The PDK used here is ASAP7 with modified .lib files: the timing, capacitance and power values were changed, while the .lef, .gds and wire RC files are unchanged. All results below are for the modified .lib, and differ from what the original PDK gives.

--- src/rtl/weights_addr_sequencer.sv ---
// Weight-ROM address sequencer: one pass of addresses 0..NB_WEIGHTS-1 per neuron, framed by sow/eow.
// Optional feature macro WSEQ_FLAT_ADDR_EN: flat addressing n*NB_WEIGHTS + w across all neurons.
module weights_addr_sequencer #(
  parameter int NB_WEIGHTS   = 784,
  parameter int NB_NEURONS   = 16,
`ifdef WSEQ_FLAT_ADDR_EN
  parameter int ADDR_WIDTH   = (NB_WEIGHTS * NB_NEURONS > 1) ? $clog2(NB_WEIGHTS * NB_NEURONS) : 1,
`else
  parameter int ADDR_WIDTH   = (NB_WEIGHTS > 1) ? $clog2(NB_WEIGHTS) : 1,
`endif
  parameter int NEURON_WIDTH = (NB_NEURONS > 1) ? $clog2(NB_NEURONS) : 1
) (
  input  logic                    clk,
  input  logic                    rst_n,
  input  logic                    start_i,
  output logic                    busy_o,
  output logic                    done_o,
  input  logic                    rtr_i,
  output logic                    rts_o,
  output logic                    sow_o,
  output logic                    eow_o,
  output logic [ADDR_WIDTH-1:0]   address_o,
  output logic [NEURON_WIDTH-1:0] neuron_o
);

  localparam int W_WIDTH = (NB_WEIGHTS > 1) ? $clog2(NB_WEIGHTS) : 1;

  localparam logic [W_WIDTH-1:0]      W_LAST = W_WIDTH'(NB_WEIGHTS - 1);
  localparam logic [NEURON_WIDTH-1:0] N_LAST = NEURON_WIDTH'(NB_NEURONS - 1);

  // Handshake: a beat transfers on a rising edge where rts_o & rtr_i; while rts_o is
  // high and rtr_i low, every output holds its value.
  typedef enum logic {IDLE, RUN} state_t;

  state_t                  state_q, state_d;
  logic [W_WIDTH-1:0]      w_q, w_d;
  logic [NEURON_WIDTH-1:0] n_q, n_d;
  logic                    done_q, done_d;
  logic                    w_last, n_last;

`ifdef WSEQ_FLAT_ADDR_EN
  localparam logic [ADDR_WIDTH-1:0] BASE_STEP = ADDR_WIDTH'(NB_WEIGHTS);

  // base_q holds n*NB_WEIGHTS; addr_q tracks base_q + w_q without an adder on the output.
  logic [ADDR_WIDTH-1:0] base_q, base_d;
  logic [ADDR_WIDTH-1:0] addr_q, addr_d;
`endif

  assign w_last = (w_q == W_LAST);
  assign n_last = (n_q == N_LAST);

  always_ff @(posedge clk or negedge rst_n) begin
    if (!rst_n) begin
      state_q <= IDLE;
      w_q     <= '0;
      n_q     <= '0;
      done_q  <= 1'b0;
`ifdef WSEQ_FLAT_ADDR_EN
      base_q  <= '0;
      addr_q  <= '0;
`endif
    end else begin
      state_q <= state_d;
      w_q     <= w_d;
      n_q     <= n_d;
      done_q  <= done_d;
`ifdef WSEQ_FLAT_ADDR_EN
      base_q  <= base_d;
      addr_q  <= addr_d;
`endif
    end
  end

  always_comb begin
    state_d = state_q;
    w_d     = w_q;
    n_d     = n_q;
    done_d  = 1'b0;
`ifdef WSEQ_FLAT_ADDR_EN
    base_d  = base_q;
    addr_d  = addr_q;
`endif
    case (state_q)
      IDLE: begin
        if (start_i) begin
          state_d = RUN;
          w_d     = '0;
          n_d     = '0;
`ifdef WSEQ_FLAT_ADDR_EN
          base_d  = '0;
          addr_d  = '0;
`endif
        end
      end
      RUN: begin
        if (rtr_i) begin
          if (!w_last) begin
            w_d = w_q + W_WIDTH'(1);
`ifdef WSEQ_FLAT_ADDR_EN
            addr_d = addr_q + ADDR_WIDTH'(1);
`endif
          end else begin
            w_d = '0;
            if (!n_last) begin
              n_d = n_q + NEURON_WIDTH'(1);
`ifdef WSEQ_FLAT_ADDR_EN
              base_d = base_q + BASE_STEP;
              addr_d = base_q + BASE_STEP;
`endif
            end else begin
              // Final beat of the sweep: counters return to their idle values.
              state_d = IDLE;
              n_d     = '0;
              done_d  = 1'b1;
`ifdef WSEQ_FLAT_ADDR_EN
              base_d  = '0;
              addr_d  = '0;
`endif
            end
          end
        end
      end
      default: state_d = IDLE;
    endcase
  end

  assign rts_o    = (state_q == RUN);
  assign busy_o   = (state_q == RUN);
  assign done_o   = done_q;
  assign sow_o    = (state_q == RUN) && (w_q == '0);
  assign eow_o    = (state_q == RUN) && w_last;
  assign neuron_o = n_q;
`ifdef WSEQ_FLAT_ADDR_EN
  assign address_o = addr_q;
`else
  assign address_o = ADDR_WIDTH'(w_q);
`endif

endmodule

--- config.mk ---
export PLATFORM = asap7
export DESIGN_NAME = weights_addr_sequencer
export DESIGN_NICKNAME = d
export VERILOG_FILES = /design/src/rtl/weights_addr_sequencer.sv
export SDC_FILE = /design/constraint.sdc
export NUM_CORES = 1
export LEC_CHECK = 0
export BUFFER_PORTS_ARGS = -buffer_cell BUFx3_ASAP7_75t_R
export CAP_MARGIN = 20
export CELL_PAD_IN_SITES_DETAIL_PLACEMENT = 0
export CELL_PAD_IN_SITES_GLOBAL_PLACEMENT = 2
export CORE_MARGIN = 2
export CORE_UTILIZATION = 35
export CORNER = TC
export CTS_CLUSTER_SIZE = 30
export DETAILED_ROUTE_END_ITERATION = 8
export PLACE_DENSITY_LB_ADDON = 0.05
export SETUP_SLACK_MARGIN = 2.0
export SLEW_MARGIN = 20
export SYNTH_ARGS = -nofsm -noshare
export SYNTH_HDL_FRONTEND = slang
export SYNTH_SLANG_ARGS = --single-unit
export TC_NLDM_LIB_FILES = /design/modified/asap7sc7p5t_AO_RVT_TT_nldm_211120.lib /design/modified/asap7sc7p5t_INVBUF_RVT_TT_nldm_220122.lib /design/modified/asap7sc7p5t_OA_RVT_TT_nldm_211120.lib /design/modified/asap7sc7p5t_SIMPLE_RVT_TT_nldm_211120.lib /design/modified/asap7sc7p5t_SEQ_RVT_TT_nldm_220123.lib
--- constraint.sdc ---
# times in ps, capacitances in fF
create_clock -name clk -period 420 [get_ports clk]
set_clock_uncertainty 20 [all_clocks]
set_input_delay 84 -clock clk [delete_from_list [all_inputs] [get_ports clk]]
set_output_delay 84 -clock clk [all_outputs]
set_load 3 [all_outputs]
--- asap7_excerpts/config.mk ---
# Some lines of asap7/config.mk
# The design's config.mk overrides what is set with ?=.
export DONT_USE_CELLS          = *x1p*_ASAP7* *xp*_ASAP7*
export DONT_USE_CELLS          += SDF* ICG*
export PLACE_DENSITY ?= 0.60
export MIN_ROUTING_LAYER       ?= M2
export MIN_CLK_ROUTING_LAYER   ?= M4
export MAX_ROUTING_LAYER       ?= M7
--- asap7_excerpts/tech.lef ---
# Some lines of asap7/lef/asap7_tech_1x_201209.lef
LAYER M2
  TYPE ROUTING ;
  DIRECTION HORIZONTAL ;
  WIDTH 0.018 ;
  PITCH 0.045 0.036 ;
END M2
LAYER M3
  TYPE ROUTING ;
  DIRECTION VERTICAL ;
  PITCH 0.036 ;
  WIDTH 0.018 ;
END M3
LAYER M4
  TYPE ROUTING ;
  DIRECTION HORIZONTAL ;
  PITCH 0.048 ;
  WIDTH 0.024 ;
END M4
LAYER M5
  TYPE ROUTING ;
  DIRECTION VERTICAL ;
  PITCH 0.048 ;
  WIDTH 0.024 ;
END M5
LAYER M6
  TYPE ROUTING ;
  DIRECTION HORIZONTAL ;
  PITCH 0.064 ;
  WIDTH 0.032 ;
END M6
LAYER M7
  TYPE ROUTING ;
  DIRECTION VERTICAL ;
  PITCH 0.064 ;
  WIDTH 0.032 ;
  TYPE ROUTING ;
  DIRECTION VERTICAL ;
END M7
# Some lines of asap7/lef/asap7sc7p5t_28_R_1x_220121a.lef
SITE asap7sc7p5t
  CLASS CORE ;
  SIZE 0.054 BY 0.270 ;
END asap7sc7p5t
--- asap7_excerpts/setRC.tcl ---
# Some lines of asap7/setRC.tcl
# kohm/um and fF/um, for estimates until the routed wires are extracted.
set_layer_rc -layer M2 -resistance 4.62311E-02 -capacitance 1.84542E-01
set_layer_rc -layer M3 -resistance 3.63251E-02 -capacitance 1.53955E-01
set_layer_rc -layer M4 -resistance 2.03083E-02 -capacitance 1.89434E-01
set_layer_rc -layer M5 -resistance 1.93005E-02 -capacitance 1.71593E-01
set_layer_rc -layer M6 -resistance 1.18619E-02 -capacitance 1.76146E-01
set_layer_rc -layer M7 -resistance 1.25311E-02 -capacitance 1.47030E-01
set_wire_rc -signal -resistance 3.23151E-02 -capacitance 1.73323E-01
set_wire_rc -clock -resistance 5.13971E-02 -capacitance 1.44549E-01
--- asap7_excerpts/modified/cells.lib ---
/* Modified .lib (not the original ASAP7 values) */
/* Excerpt of the modified library that the flow read. It holds, for a selection of cell families,
   the type with the most instances after synthesis (run 1). Some cells of the worst setup path
   after synthesis (run 1) are included. Some of that path's arcs have their delay table, with only
   the index points near the path's slews and loads. Further tables are examples, with their first
   few index points only. All files have the units and conditions of the first. Everything else is
   left out. */
/* /design/modified/asap7sc7p5t_AO_RVT_TT_nldm_211120.lib (modified) */
library (asap7sc7p5t_AO_RVT_TT_nldm_211120) {
  delay_model : table_lookup;
  capacitive_load_unit (1,ff);
  leakage_power_unit : "1pW";
  time_unit : "1ps";
  voltage_unit : "1V";
  nom_voltage : 0.7;
  lu_table_template (delay_template_7x7_x1) {
    variable_1 : input_net_transition;
    variable_2 : total_output_net_capacitance;
  }
  cell (AO21x1_ASAP7_75t_R) {
    area : 0.08748;
    leakage_power () {
      value : 168.653;
    }
    pin (Y) {
      direction : output;
      function : "(A1 * A2) + (B)";
      max_capacitance : 46.08;
      timing () {
        related_pin : "A1";
        timing_sense : positive_unate;
        timing_type : combinational;
        cell_rise (delay_template_7x7_x1) {
          index_1 ("5, 10, 20");
          index_2 ("0.72, 1.44, 2.88");
          values ( \
            "10.9385, 13.0855, 16.9867", \
            "11.6654, 13.8113, 17.7089", \
            "13.0005, 15.1486, 19.0542" \
          );
        }
      }
    }
    pin (A1) {
      direction : input;
      capacitance : 0.750634;
    }
    pin (A2) {
      direction : input;
      capacitance : 0.769527;
    }
    pin (B) {
      direction : input;
      capacitance : 0.770495;
    }
  }
}
/* /design/modified/asap7sc7p5t_INVBUF_RVT_TT_nldm_220122.lib (modified) */
library (asap7sc7p5t_INVBUF_RVT_TT_nldm_211120) {
  lu_table_template (delay_template_7x7_x1) {
    variable_1 : input_net_transition;
    variable_2 : total_output_net_capacitance;
  }
  power_lut_template (power_template_7x7_x1) {
    variable_1 : input_transition_time;
    variable_2 : total_output_net_capacitance;
  }
  cell (BUFx3_ASAP7_75t_R) {
    area : 0.08748;
    leakage_power () {
      value : 401.087;
    }
    pin (Y) {
      direction : output;
      function : "A";
      max_capacitance : 92.16;
      timing () {
        related_pin : "A";
        timing_sense : positive_unate;
        timing_type : combinational;
        cell_rise (delay_template_7x7_x1) {
          index_1 ("5, 10, 20");
          index_2 ("1.44, 2.88");
          values ( \
            "15.1825, 17.5656", \
            "16.9369, 19.3081", \
            "20.1953, 22.5429" \
          );
        }
      }
    }
    pin (A) {
      direction : input;
      capacitance : 0.730324;
    }
  }
  cell (INVx1_ASAP7_75t_R) {
    area : 0.04374;
    leakage_power () {
      value : 47.5777;
    }
    pin (Y) {
      direction : output;
      function : "!A";
      max_capacitance : 46.08;
      timing () {
        related_pin : "A";
        timing_sense : negative_unate;
        timing_type : combinational;
        cell_rise (delay_template_7x7_x1) {
          index_1 ("5, 10");
          index_2 ("0.72, 1.44");
          values ( \
            "6.90715, 9.84125", \
            "8.69936, 11.6159" \
          );
        }
      }
      internal_power () {
        related_pin : "A";
        rise_power (power_template_7x7_x1) {
          index_1 ("5, 10, 20");
          index_2 ("0.72, 1.44");
          values ( \
            "0.190874, 0.195868", \
            "0.182492, 0.187204", \
            "0.179553, 0.182531" \
          );
        }
      }
    }
    pin (A) {
      direction : input;
      capacitance : 0.923693;
    }
  }
}
/* /design/modified/asap7sc7p5t_OA_RVT_TT_nldm_211120.lib (modified) */
library (asap7sc7p5t_OA_RVT_TT_nldm_211120) {
  lu_table_template (delay_template_7x7_x1) {
    variable_1 : input_net_transition;
    variable_2 : total_output_net_capacitance;
  }
  cell (OA211x2_ASAP7_75t_R) {
    area : 0.11664;
    leakage_power () {
      value : 282.034;
    }
    pin (Y) {
      direction : output;
      function : "(A1 * B * C) + (A2 * B * C)";
      max_capacitance : 92.16;
      timing () {
        related_pin : "A1";
        timing_sense : positive_unate;
        timing_type : combinational;
        cell_rise (delay_template_7x7_x1) {
          index_1 ("5, 10");
          index_2 ("1.44, 2.88");
          values ( \
            "30.4776, 35.3279", \
            "32.1099, 36.9664" \
          );
        }
      }
    }
    pin (A1) {
      direction : input;
      capacitance : 0.566187;
    }
    pin (A2) {
      direction : input;
      capacitance : 0.599613;
    }
    pin (B) {
      direction : input;
      capacitance : 0.456822;
    }
    pin (C) {
      direction : input;
      capacitance : 0.469167;
    }
  }
}
/* /design/modified/asap7sc7p5t_SIMPLE_RVT_TT_nldm_211120.lib (modified) */
library (asap7sc7p5t_SIMPLE_RVT_TT_nldm_211120) {
  lu_table_template (delay_template_7x7_x1) {
    variable_1 : input_net_transition;
    variable_2 : total_output_net_capacitance;
  }
  power_lut_template (power_template_7x7_x1) {
    variable_1 : input_transition_time;
    variable_2 : total_output_net_capacitance;
  }
  cell (AND2x2_ASAP7_75t_R) {
    area : 0.08748;
    pin (Y) {
      direction : output;
      function : "(A * B)";
      max_capacitance : 92.16;
      timing () {
        related_pin : "B";
        timing_sense : positive_unate;
        timing_type : combinational;
        cell_rise (delay_template_7x7_x1) {
          index_1 ("20, 40");
          index_2 ("2.88, 5.76");
          values ( \
            "30.9892, 38.033", \
            "36.7941, 43.919" \
          );
        }
      }
    }
    pin (A) {
      direction : input;
      capacitance : 0.579991;
    }
    pin (B) {
      direction : input;
      capacitance : 0.631586;
    }
  }
  cell (AND3x1_ASAP7_75t_R) {
    area : 0.08748;
    leakage_power () {
      value : 130.988;
    }
    pin (Y) {
      direction : output;
      function : "(A * B * C)";
      max_capacitance : 46.08;
      internal_power () {
        related_pin : "C";
        rise_power (power_template_7x7_x1) {
          index_1 ("5, 10, 20");
          index_2 ("0.72, 1.44");
          values ( \
            "0.145186, 0.151519", \
            "0.140412, 0.146455", \
            "0.133373, 0.138856" \
          );
        }
      }
    }
    pin (A) {
      direction : input;
      capacitance : 0.707706;
    }
    pin (B) {
      direction : input;
      capacitance : 0.663618;
    }
    pin (C) {
      direction : input;
      capacitance : 0.662748;
    }
  }
  cell (AND4x1_ASAP7_75t_R) {
    area : 0.10206;
    pin (Y) {
      direction : output;
      function : "(A * B * C * D)";
      max_capacitance : 46.08;
      timing () {
        related_pin : "D";
        timing_sense : positive_unate;
        timing_type : combinational;
        cell_rise (delay_template_7x7_x1) {
          index_1 ("40, 80, 160");
          index_2 ("0.72, 1.44, 2.88");
          values ( \
            "38.8149, 43.528, 51.3688", \
            "43.1934, 47.9964, 56.018", \
            "49.6392, 54.648, 62.8956" \
          );
        }
      }
    }
    pin (A) {
      direction : input;
      capacitance : 0.713544;
    }
    pin (B) {
      direction : input;
      capacitance : 0.663025;
    }
    pin (C) {
      direction : input;
      capacitance : 0.659165;
    }
    pin (D) {
      direction : input;
      capacitance : 0.681335;
    }
  }
  cell (AND4x2_ASAP7_75t_R) {
    area : 0.11664;
    pin (Y) {
      direction : output;
      function : "(A * B * C * D)";
      max_capacitance : 92.16;
      timing () {
        related_pin : "B";
        timing_sense : positive_unate;
        timing_type : combinational;
        cell_rise (delay_template_7x7_x1) {
          index_1 ("20, 40");
          index_2 ("2.88, 5.76, 11.52");
          values ( \
            "47.3764, 55.9713, 70.5732", \
            "52.7139, 61.2353, 75.8259" \
          );
        }
      }
    }
    pin (A) {
      direction : input;
      capacitance : 0.712922;
    }
    pin (B) {
      direction : input;
      capacitance : 0.661386;
    }
    pin (C) {
      direction : input;
      capacitance : 0.65842;
    }
    pin (D) {
      direction : input;
      capacitance : 0.678979;
    }
  }
  cell (NAND2x1_ASAP7_75t_R) {
    area : 0.08748;
    leakage_power () {
      value : 140.503;
    }
    pin (Y) {
      direction : output;
      function : "(!A) + (!B)";
      max_capacitance : 46.08;
      timing () {
        related_pin : "A";
        timing_sense : negative_unate;
        timing_type : combinational;
        cell_rise (delay_template_7x7_x1) {
          index_1 ("5, 10, 20");
          index_2 ("0.72, 1.44");
          values ( \
            "9.23562, 11.8738", \
            "10.7623, 13.4871", \
            "14.0181, 16.6915" \
          );
        }
      }
    }
    pin (A) {
      direction : input;
      capacitance : 1.33675;
    }
    pin (B) {
      direction : input;
      capacitance : 1.33695;
    }
  }
  cell (NOR2x1_ASAP7_75t_R) {
    area : 0.08748;
    leakage_power () {
      value : 82.8834;
    }
    pin (Y) {
      direction : output;
      function : "(!A * !B)";
      max_capacitance : 46.08;
      timing () {
        related_pin : "A";
        timing_sense : negative_unate;
        timing_type : combinational;
        cell_rise (delay_template_7x7_x1) {
          index_1 ("5, 10");
          index_2 ("0.72, 1.44");
          values ( \
            "11.4902, 14.9637", \
            "13.3517, 16.8526" \
          );
        }
      }
    }
    pin (A) {
      direction : input;
      capacitance : 1.1015;
    }
    pin (B) {
      direction : input;
      capacitance : 1.1189;
    }
  }
  cell (OR3x1_ASAP7_75t_R) {
    area : 0.08748;
    leakage_power () {
      value : 135.338;
    }
    pin (Y) {
      direction : output;
      function : "(A) + (B) + (C)";
      max_capacitance : 46.08;
      timing () {
        related_pin : "A";
        timing_sense : positive_unate;
        timing_type : combinational;
        cell_rise (delay_template_7x7_x1) {
          index_1 ("5, 10");
          index_2 ("0.72, 1.44");
          values ( \
            "11.8412, 14.5648", \
            "13.3326, 16.0511" \
          );
        }
      }
    }
    pin (A) {
      direction : input;
      capacitance : 0.792622;
    }
    pin (B) {
      direction : input;
      capacitance : 0.741103;
    }
    pin (C) {
      direction : input;
      capacitance : 0.741486;
    }
  }
  cell (TIEHIx1_ASAP7_75t_R) {
    area : 0.04374;
    leakage_power () {
      value : 0.806686;
    }
    pin (H) {
      direction : output;
      function : "1";
    }
  }
}
/* /design/modified/asap7sc7p5t_SEQ_RVT_TT_nldm_220123.lib (modified) */
library (asap7sc7p5t_SEQ_RVT_TT_nldm_220123) {
  lu_table_template (delay_template_7x7) {
    variable_1 : input_net_transition;
    variable_2 : total_output_net_capacitance;
  }
  power_lut_template (passive_power_template_7x1) {
    variable_1 : input_transition_time;
  }
  cell (DFFASRHQNx1_ASAP7_75t_R) {
    area : 0.37908;
    leakage_power () {
      value : 565.568;
    }
    pin (QN) {
      direction : output;
      function : "IQN";
      max_capacitance : 46.08;
      timing () {
        related_pin : "CLK";
        timing_sense : non_unate;
        timing_type : rising_edge;
        cell_rise (delay_template_7x7) {
          index_1 ("5, 10");
          index_2 ("2.88, 5.76");
          values ( \
            "78.6519, 95.7215", \
            "80.7438, 97.8145" \
          );
        }
      }
    }
    pin (CLK) {
      direction : input;
      capacitance : 0.546221;
      internal_power () {
        when : "(!D * !RESETN * !SETN * !QN)";
        rise_power (passive_power_template_7x1) {
          index_1 ("5, 10");
          values ( \
            "0.445913, 0.44106" \
          );
        }
      }
    }
    pin (D) {
      direction : input;
      capacitance : 0.662781;
    }
    pin (RESETN) {
      direction : input;
      capacitance : 0.872952;
    }
    pin (SETN) {
      direction : input;
      capacitance : 1.27375;
    }
    ff (IQN,IQNN) {
      clear : "!SETN";
      clocked_on : "CLK";
      next_state : "!D";
      preset : "!RESETN";
    }
  }
}
(results with the modified .lib)
* Cells and area after synthesis (run 1), for the excerpt's cell types
** Instances and area
- INVx1 :: number 19, area of all instances 0.831 um^2
- DFFASRHQNx1 :: number 16, area of all instances 6.065 um^2
- AND3x1 :: number 10, area of all instances 0.875 um^2
- AO21x1 :: number 9, area of all instances 0.787 um^2
- AND4x1 :: number 6, area of all instances 0.612 um^2
- NOR2x1 :: number 6, area of all instances 0.525 um^2
- AND2x2 :: number 4, area of all instances 0.350 um^2
- BUFx3 :: number 4, area of all instances 0.350 um^2
- OR3x1 :: number 4, area of all instances 0.350 um^2
- OA211x2 :: number 3, area of all instances 0.350 um^2
- NAND2x1 :: number 3, area of all instances 0.262 um^2
- AND4x2 :: number 1, area of all instances 0.117 um^2
- TIEHIx1 :: number 1, area of all instances 0.044 um^2
- types not in the excerpt (16) :: number 29, area of all instances 3.660 um^2
- all cells :: number 115, area of all instances 15.178 um^2

* Slew, load and delay along the worst setup path after synthesis (run 1)
No wires, ideal clock.
** Start of the path
- Path kind :: register to output
- Launch clock arrival :: 0.0 ps
** Arcs
- DFFASRHQNx1 :: timing arc CLK -> QN, transitions rise -> rise, input slew 0.0 ps, load capacitance 5.51 fF, cell delay 92.1 ps
- AND4x1 :: timing arc D -> Y, transitions rise -> rise, input slew 74.0 ps, load capacitance 1.89 fF, cell delay 49.8 ps
- AND4x2 :: timing arc B -> Y, transitions rise -> rise, input slew 28.6 ps, load capacitance 5.52 fF, cell delay 57.5 ps
- AND2x2 :: timing arc B -> Y, transitions rise -> rise, input slew 39.7 ps, load capacitance 3.00 fF, cell delay 37.0 ps
** At the end point
- Arrival :: 236.5 ps
- Data required time :: 316.0 ps
- Setup slack :: 79.5 ps

(results with the modified .lib)
==> results of run 1 <==
[cell usage after synthesis (3+ instances only)]
master,n,area share
INVx1_ASAP7_75t_R,19,0.055
DFFASRHQNx1_ASAP7_75t_R,16,0.40
AND3x1_ASAP7_75t_R,10,0.058
AO21x1_ASAP7_75t_R,9,0.052
AND4x1_ASAP7_75t_R,6,0.040
NOR2x1_ASAP7_75t_R,6,0.035
AND2x2_ASAP7_75t_R,4,0.023
BUFx3_ASAP7_75t_R,4,0.023
OR3x1_ASAP7_75t_R,4,0.023
AO31x2_ASAP7_75t_R,3,0.046
AOI21x1_ASAP7_75t_R,3,0.023
BUFx2_ASAP7_75t_R,3,0.014
NAND2x1_ASAP7_75t_R,3,0.017
OA211x2_ASAP7_75t_R,3,0.023
OA21x2_ASAP7_75t_R,3,0.020
OR4x1_ASAP7_75t_R,3,0.020
[state kept, by name, indices dropped and copies added (netlist names)]
signal,count
neuron_o,4
busy_o,1
done_o,1
address_o,10
[power breakdown]
| part | internal [W] | total (W) | leakage, nW | switching, W |
|---|---|---|---|---|
| Clock | 0.0000185 | 0.0000362 | 0.668 | 0.0000176 |
| Sequential | 0.0000837 | 0.0000922 | 5.23 | 0.00000852 |
| Combinational | 0.0000774 | 0.000140 | 18.9 | 0.0000626 |
| Total | 0.000180 | 0.000268 | 24.8 | 0.0000888 |
[how the worst max path moves through the flow]
| stage | end | slack (ps) | cells after the start |
|---|---|---|---|
| floorplan | eow_o | 80 | 3 |
| global placement | neuron_o[0]$_DFFE_PN0P_ | 49 | 4 |
| detailed placement | neuron_o[0]$_DFFE_PN0P_ | 44 | 4 |
| CTS | eow_o | 15 | 4 |
| global route | eow_o | 7 | 4 |
| finish | eow_o | 14 | 4 |
[per-layer routing]
layer,share of wire,GRT usage,vias up,wire length [µm]
M7,0,0,-,0
M6,0,0,0,0
M5,0.034,0.0122,0,13
M4,0.097,0.0209,15,37
M3,0.46,0.0776,68,174
M2,0.41,0.0957,696,155
M1,-,-,467,-
[what timing repair did]
action	in CTS	in global routing
setup endpoints to repair	1	0
hold buffers	0	0
setup buffers	2	0
[through the flow]
stage               total power (W)  hold slack (ps)  area (µm²)  utilization
detailed placement         0.000229             64.5        18.9        0.470
global route               0.000276             3.22        19.4        0.483
finish                     0.000268             3.60        19.4        0.483
CTS                        0.000269             4.48        19.4        0.483
global placement           0.000230             64.1        18.9        0.470
floorplan                  0.000196             38.4        15.8            -
[layout make-up]
cell class | instances | area share
Tap cell | 46 | 0.0691
Timing Repair Buffer | 30 | 0.135
Clock buffer | 4 | 0.0173
Sequential cell | 16 | 0.312
Inverter | 19 | 0.0428
Tie cell | 16 | 0.0360
Multi-Input combinational cell | 71 | 0.387
[cells by family after synthesis]
| family | count (synthesis) | share of synthesized area |
|---|---|---|
| buffers and inverters | 27 | 0.102 |
| and+or+nand+nor | 45 | 0.288 |
| DFF | 16 | 0.400 |
| other | 1 | 0.00288 |
| AOI/OAI and AO/OA | 26 | 0.207 |
==> out/metrics.csv, run 1 <==
metric,value,unit
run_status,completed,
clock_tree.root_cell,BUFx2_ASAP7_75t_R,
grt_start_max_net_pins,17,
die_area,112,µm²
cts_buffer_depth,2,
synth-seq-cells,16,
cts.repair.resized,0,
r2r_start,busy_o$_DFF_PN0_,
floorplan.die.height,10.6,µm
postSynth.asyncResetShare,1.00,
cpLargestDelayFamily,simple AND/OR/NAND/NOR gates,
clock_latency,47,ps
vdd.ir_drop.worst,3.07,mV
critical_path.startpoint,address_o[9]$_DFFE_PN0P_,
r2r_setup_slack,45,ps
timing.critical_path.to_type,primary output,
static_leakage,24.8,nW
finalCriticalPeriod,406,ps
reg2reg_depth,4,
ys_dominant_reg_cell,DFFASRHQNx1_ASAP7_75t_R,
seq_area_frac_synth,0.400,
number_of_max_slew_violations_in_the_final_report,0,
setup_viol_count_final,0,
dr.first_iter.drc_count,33,
path_max_fanout,6,
final_common_cell,BUFx3_ASAP7_75t_R,
cts_buffers,3,
clk_transition_reported_paths,35,ps
synthesis.area_per_instance,0.132,µm²
final.setup.tns,0,ps
clock.fmax,2460,MHz
place.detailed.instances,196,
multi_input_area,7.52,µm²
grt_overflow,0,
postSynthCellCount,115,
avgViaCountPerCell,6.17,
die_width,10.6,µm
maxCapViolCount,0,
timing.critical_path.cells,"NOR2x1, AND4x2, AND2x2, BUFx3",
final_net_count,161,
drtPass1Iterations,3,
mostFrequentLayoutCells,"BUFx3_ASAP7_75t_R (30), INVx1_ASAP7_75t_R (19), DFFASRHQNx1_ASAP7_75t_R (16), TIEHIx1_ASAP7_75t_R (16), AND3x1_ASAP7_75t_R (10)",
syn2layout_area_growth,28.0,%
worst_hold_path_type,in -> async,
final_hold_viol_count,0,
tritoncts_clock_tree,built,
power_density,13800,nW/µm²
critical_path_class,reg -> out,
final_critical_path_setup_slack,14.3,ps
regArea,6.07,µm²
timing.final.crit_share,0.966,
synth_area,15.2,µm²
synth.distinct_cells,29,
critical_path_buf_inv_count,1,
cpPeakStageDelay,105,ps
place.port_buffers,22,
final_antenna_net_count,0,
start_kind,register,
antenna_cells,0,
grt_setup_unrepaired,false,
post-dp-hpwl,288,µm
final_layout_size_suffix_gt1_frac,0.327,
num_rows,23,
fill_cells,233,
boundaryPins,23,
gp_routability_congestion,0.508,
core,40.2,µm²
worst_slew_margin_rel,0.520,
slowest_stage,DFFASRHQNx1_ASAP7_75t_R,
preCtsSetupSlack,44.1,ps
post_layout_nonfiller_instances,202,
htree_num_levels,1,
grt.total_usage,0.0423,
start_util,0.377,
worst-endpoint-required,316,ps
cp_data_arrival_time,302,ps
r2r_endpoint,neuron_o[0]$_DFFE_PN0P_,
grt_pass1_vias,1140,
worst_pin_slew,154,ps
clock_sink_count,16,
wire_per_inst,1.89,µm
grt_pass1_wl,597,µm
synth.yosys.warnings,1,
drcViolationCount,0,
totalWireLength,381,µm
detailroute.via_count,1246,
No activity file was read; power rests on OpenSTA's default activity.
==> run 2: changes to the inputs <==
Settings changed: CORE_UTILIZATION 35 to 38, REMOVE_ABC_BUFFERS set to 1.
Clock period 420 ps to 530 ps, I/O delays scaled along.
(results with the modified .lib)
==> out/metrics.csv, run 2 (synthesis results as in run 1) <==
metric,value,unit,change
drcViolationCount,0,,unchanged
clock_latency,46,ps,about the same
totalWireLength,346,µm,-9.2%
setup_viol_count_final,0,,unchanged
cts_buffers,3,,unchanged
final.setup.tns,0,ps,unchanged
critical_path_class,reg -> out,,
die_area,106,µm²,-5.0%
wire_per_inst,1.79,µm,-5.0%
num_rows,22,,-4.3%
gp_routability_congestion,0.491,,-3.3%
r2r_start,address_o[4]$_DFFE_PN0P_,,
largest_register_ff_count,10,,unchanged
path_max_fanout,7,,+1
clock_tree.root_cell,BUFx2_ASAP7_75t_R,,
start_kind,register,,
tritoncts_clock_tree,built,,
vdd.ir_drop.worst,1.96,mV,-36%
timing.critical_path.to_type,primary output,,
cts_buffer_depth,2,,unchanged
boundaryPins,23,,unchanged
cpPeakStageDelay,115,ps,+10 ps
cpLargestDelayFamily,simple AND/OR/NAND/NOR gates,,
worst_slew_margin_rel,0.560,,+0.0400
syn2layout_area_growth,23.5,%,
core,37.2,µm²,-7.5%
worst_hold_path_type,in -> async,,
grt.total_usage,0.0405,,-0.00184
final_net_count,154,,-4.3%
clock.fmax,2180,MHz,
grt_overflow,0,,unchanged
drtPass1Iterations,2,,-1
dr.first_iter.drc_count,44,,+33%
grt_pass1_vias,1092,,-4.2%
power_density,10500,nW/µm²,-24%
final_critical_path_setup_slack,71.6,ps,+57.3 ps
detailroute.via_count,1170,,-6.1%
start_util,0.408,,+0.0307
htree_num_levels,1,,unchanged
slowest_stage,DFFASRHQNx1_ASAP7_75t_R,,
mostFrequentLayoutCells,"BUFx3_ASAP7_75t_R (23), INVx1_ASAP7_75t_R (19), DFFASRHQNx1_ASAP7_75t_R (16), TIEHIx1_ASAP7_75t_R (16), AND3x1_ASAP7_75t_R (10)",,
cts.repair.resized,0,,unchanged
critical_path_buf_inv_count,1,,unchanged
avgViaCountPerCell,6.06,,-1.7%
place.port_buffers,22,,unchanged
cts.repair_timing.setup_buffer_count,0,,-2
final_common_cell,BUFx3_ASAP7_75t_R,,
finalCriticalPeriod,458,ps,
worst-endpoint-required,404,ps,+88 ps
antenna_cells,0,,unchanged
preCtsSetupSlack,129,ps,+85.1 ps
final_hold_viol_count,0,,unchanged
worst_pin_slew,141,ps,-12.8 ps
final_antenna_net_count,0,,unchanged
r2r_setup_slack,183,ps,+138 ps
r2r_endpoint,neuron_o[2]$_DFFE_PN0P_,,
maxCapViolCount,0,,unchanged
cts.hold.buffers_added,0,,unchanged
grt_start_max_net_pins,17,,unchanged
clock_sink_count,16,,unchanged
floorplan.die.height,10.3,µm,-2.5%
static_leakage,23.1,nW,-6.8%
die_width,10.3,µm,-2.5%
clk_transition_reported_paths,31,ps,-3 ps
run_status,completed,,
grt_pass1_wl,563,µm,-5.7%
reg2reg_depth,4,,unchanged
number_of_max_slew_violations_in_the_final_report,0,,unchanged
grt_setup_unrepaired,false,,
post-dp-hpwl,272,µm,-5.3%
final_layout_size_suffix_gt1_frac,0.295,,-0.0316
cp_data_arrival_time,332,ps,+31 ps
timing.final.crit_share,0.865,,
timing.critical_path.cells,"AND4x1, AND4x2, AND2x2, BUFx3",,
[run 2: cell count changes in the layout (fill, tap and decap cells not counted), sizes merged]
cell / before / now
BUF: 34 / 27
[run 2: metrics by stage]
stage,total power (W),instances,hold WS (ps),util,instance area (µm²)
floorplan,0.000145,122,60.4,-,15.1
global placement,0.000171,189,67.8,0.495,18.4
detailed placement,0.000171,189,68.3,0.495,18.4
CTS,0.000198,193,26.9,0.504,18.7
global route,0.000203,193,23.7,0.504,18.7
finish,0.000197,193,27.4,0.504,18.7
[run 2: area by class of cell]
| cell class | count | area, µm² |
|---|---|---|
| tie | 16 | 0.700 |
| inverter | 19 | 0.831 |
| tap | 44 | 1.28 |
| timing repair buffer | 23 | 2.01 |
| multi-input combinational | 71 | 7.52 |
| fill | 223 | 18.5 |
| sequential | 16 | 6.07 |
| clock buffer | 4 | 0.335 |
[run 2: how the worst max path moves through the flow]
stage | depth (start not counted) | endpoint | from | slack (ps)
after floorplan | 2 | sow_o | busy_o$_DFF_PN0_ | 127
after global placement | 4 | eow_o | address_o[4]$_DFFE_PN0P_ | 132
after detailed placement | 4 | eow_o | address_o[4]$_DFFE_PN0P_ | 129
after CTS | 4 | eow_o | address_o[4]$_DFFE_PN0P_ | 71
after global routing | 4 | eow_o | address_o[6]$_DFFE_PN0P_ | 61
final | 4 | eow_o | address_o[4]$_DFFE_PN0P_ | 72
[run 2: where the power goes]
part,internal (W),switching (W)
registers,0.0000665,0.0000181
clock network,0.0000147,0.0000131
logic,0.0000487,0.0000355
[run 2: worst reg2reg max path, stage delays in order (launching register included)]
cell and delay [ps]:
DFFASRHQNx1_ASAP7_75t_R 115, AND4x1_ASAP7_75t_R 58, AND4x2_ASAP7_75t_R 60, AND4x1_ASAP7_75t_R 42, OA211x2_ASAP7_75t_R 34
[run 2: routing by layer]
metal | GRT usage | routed length [µm] | vias to the layer above
M1 | - | - | 453
M2 | 0.0877 | 140 | 639
M3 | 0.0780 | 164 | 62
M5 | 0.0137 | 13 | 0
M7 | 0 | 0 | -
M4 | 0.0171 | 28 | 16
M6 | 0 | 0 | 0
==> run 3: changes to the inputs <==
Settings changed: ABC_AREA set to 1, CTS_BUF_LIST set to BUFx16f_ASAP7_75t_R.
(results with the modified .lib)
==> out/metrics.csv, run 3 <==
metric,value,unit,change
power_density,16800,nW/µm²,+60%
die_area,106,µm²,-0.87%
synth_top_cells_by_count,"INVx1_ASAP7_75t_R (20), DFFASRHQNx1_ASAP7_75t_R (16), AO21x1_ASAP7_75t_R (10), AOI21x1_ASAP7_75t_R (10), NOR2x1_ASAP7_75t_R (8)",,
clock_power_share,0.240,,+0.099
critical_path.startpoint,address_o[4]$_DFFE_PN0P_,,
cts.repair_timing.setup_buffer_count,0,,unchanged
mostFrequentLayoutCells,"BUFx3_ASAP7_75t_R (22), INVx1_ASAP7_75t_R (20), DFFASRHQNx1_ASAP7_75t_R (16), TIEHIx1_ASAP7_75t_R (16)",,
worst_slew_margin_rel,0.567,,+0.00706
fin_worst_hold_slack,47.1,ps,+19.7 ps
cts.hold.buffers_added,0,,unchanged
finalCriticalPeriod,419,ps,-39.0 ps
clock_latency,36,ps,-10 ps
seqPwrFrac,0.355,,-0.075
start_util,0.406,,-0.00239
synth.yosys.warnings,1,,unchanged
final_common_cell,BUFx3_ASAP7_75t_R,,
grt_start_max_net_pins,17,,unchanged
postSynthCellCount,109,,-5.2%
die_width,10.3,µm,-0.44%
timing.final.crit_share,0.791,,-0.0736
synth.most_common_cell,INVx1_ASAP7_75t_R,,
synthTopCellsByArea,"DFFASRHQNx1_ASAP7_75t_R (41%), AOI21x1_ASAP7_75t_R (7.8%), AO21x1_ASAP7_75t_R (5.8%)",,
final_antenna_net_count,0,,unchanged
totalWireLength,305,µm,-12%
syn2layout_area_growth,30.0,%,
cts_buffer_depth,2,,unchanged
timing.critical_path.to_type,primary output,,
boundaryPins,23,,unchanged
grt.total_usage,0.0359,,-0.00458
dr.first_iter.drc_count,19,,-57%
worst_hold_path_type,in -> async,,
fill_cells,215,,-3.6%
maxCapViolCount,0,,unchanged
cell_internal_pwr,0.000228,W,+75%
tritoncts_clock_tree,built,,
avgViaCountPerCell,5.41,,-11%
drtPass1Iterations,2,,unchanged
postSynth.asyncResetShare,1.00,,unchanged
grt_pass1_vias,1001,,-8.3%
floorplan.die.height,10.3,µm,-0.44%
run_status,completed,,
final_hold_viol_count,0,,unchanged
gp_routability_congestion,0.493,,+0.24%
synth_area,15.0,µm²,-1.4%
detailed_place.area,18.5,µm²,+0.40%
post-synth-top-area-fraction,0.405,,+0.00584
num_rows,22,,unchanged
wire_per_inst,1.60,µm,-11%
ys_dominant_reg_cell,DFFASRHQNx1_ASAP7_75t_R,,
switchingPower,0.0000993,W,+49%
detailroute.via_count,1033,,-12%
worst_pin_slew,139,ps,-2.26 ps
antenna_cells,0,,unchanged
cts_buffers,3,,unchanged
power.share.combinational,0.404,,-0.025
clock_tree.root_cell,BUFx16f_ASAP7_75t_R,,
grt_setup_unrepaired,false,,
postLayoutCellArea,19.4,µm²,+3.7%
place.port_buffers,22,,unchanged
path_max_fanout,5,,-2
final_net_count,153,,-0.65%
static_leakage,23.8,nW,+3.0%
cp_data_arrival_time,293,ps,-39 ps
clk_transition_reported_paths,10,ps,-22 ps
setup_viol_count_final,0,,unchanged
synthesis.area_per_instance,0.137,µm²,+4.0%
number_of_max_slew_violations_in_the_final_report,0,,unchanged
seq_area_frac_synth,0.405,,+0.00584
cts.repair.resized,0,,unchanged
drcViolationCount,0,,unchanged
final_layout_size_suffix_gt1_frac,0.320,,+0.0244
worst-endpoint-required,404,ps,about the same
synth-seq-cells,16,,unchanged
switching_share,0.304,,-0.0358
post-synth-top-area-cell,DFFASRHQNx1_ASAP7_75t_R,,
largest_register_ff_count,10,,unchanged
clock.fmax,2380,MHz,+9.3%
clock_sink_count,16,,unchanged
finalPower,0.000327,W,+66%
vdd.ir_drop.worst,4.76,mV,+140%
synth.distinct_cells,28,,-3.4%
grt_overflow,0,,unchanged
grt_pass1_wl,493,µm,-12%
htree_num_levels,1,,unchanged
start_kind,register,,
post-dp-hpwl,242,µm,-11%
final.setup.tns,0,ps,unchanged
r2r_start,busy_o$_DFF_PN0_,,
core,36.9,µm²,-0.86%
critical_path_class,reg -> out,,
[run 3: changes by cell type in the layout (fill, tap and decap cells not counted), sizes merged, moves of 3 or more]
cell / change
INV: +3
AND2: +4
AOI21: +7
NOR2: +6
OR4: -4
AND4: -4
OA211: -3
AND3: -6
[run 3: logic make-up after synthesis]
kind of cell           count (synthesis)  synth area share
AO/OA/AOI/OAI                         26             0.203
XOR/XNOR                               2            0.0224
buffers and inverters                 24            0.0955
flip-flops                            16             0.405
other                                  1           0.00292
AND/OR/NAND/NOR                       40             0.271
[run 3: power by group through the flow]
| stage | sequential [W] | clock, W | combinational (W) |
|---|---|---|---|
| after floorplan | 0.000114 | 0 | 0.0000955 |
| after global placement | 0.000117 | 0 | 0.000133 |
| after detailed placement | 0.000117 | 0 | 0.000133 |
| after CTS | 0.000116 | 0.0000789 | 0.000134 |
| after global routing | 0.000118 | 0.0000804 | 0.000137 |
| final | 0.000116 | 0.0000786 | 0.000132 |
[run 3: metal layers]
| metal | vias to the layer above | wire, µm | global-route usage |
|---|---|---|---|
| M5 | 0 | 8 | 0.0103 |
| M2 | 573 | 139 | 0.0825 |
| M6 | 0 | 0 | 0 |
| M7 | - | 0 | 0 |
| M3 | 40 | 131 | 0.0628 |
| M1 | 409 | - | - |
| M4 | 11 | 25 | 0.0204 |
[run 3: metrics by stage]
| stage | std cells | worst slack, ps | util |
|---|---|---|---|
| after CTS | 191 | 110 | 0.527 |
| after floorplan | 122 | 170 | - |
| after detailed placement | 188 | 151 | 0.501 |
| final | 191 | 111 | 0.527 |
| after global placement | 188 | 152 | 0.501 |
| after global routing | 191 | 104 | 0.527 |
[run 3: area by class of cell]
cell class,instances,area [µm²],area share
tie cells,16,0.700,0.0360
multi-input cells,68,7.42,0.382
inverters,22,1.09,0.0562
well taps,44,1.28,0.0660
clock buffers,3,0.962,0.0495
flip-flops and latches,16,6.07,0.312
repair buffers,22,1.92,0.0990
[run 3: path summary, 6_finish.rpt]
kind | to | slack (ps) | cells past startpoint
hold reg to reg | address_o[9]$_DFFE_PN0P_ | 60 | 1
min in group clk | address_o[9]$_DFFE_PN0P_ | 60 | 1
setup reg to reg | address_o[8]$_DFFE_PN0P_ | 185 | 7
hold / removal | address_o[9]$_DFFE_PN0P_ | 47 | 1
max in group asynchronous | busy_o$_DFF_PN0_ | 427 | 1
setup / recovery | eow_o | 111 | 4
[run 3: critical path, stage by stage, from the launching register on]
cell                     delay, ps
DFFASRHQNx1_ASAP7_75t_R         97
AND2x2_ASAP7_75t_R              41
AND3x1_ASAP7_75t_R              46
AND3x2_ASAP7_75t_R              48
BUFx3_ASAP7_75t_R               24
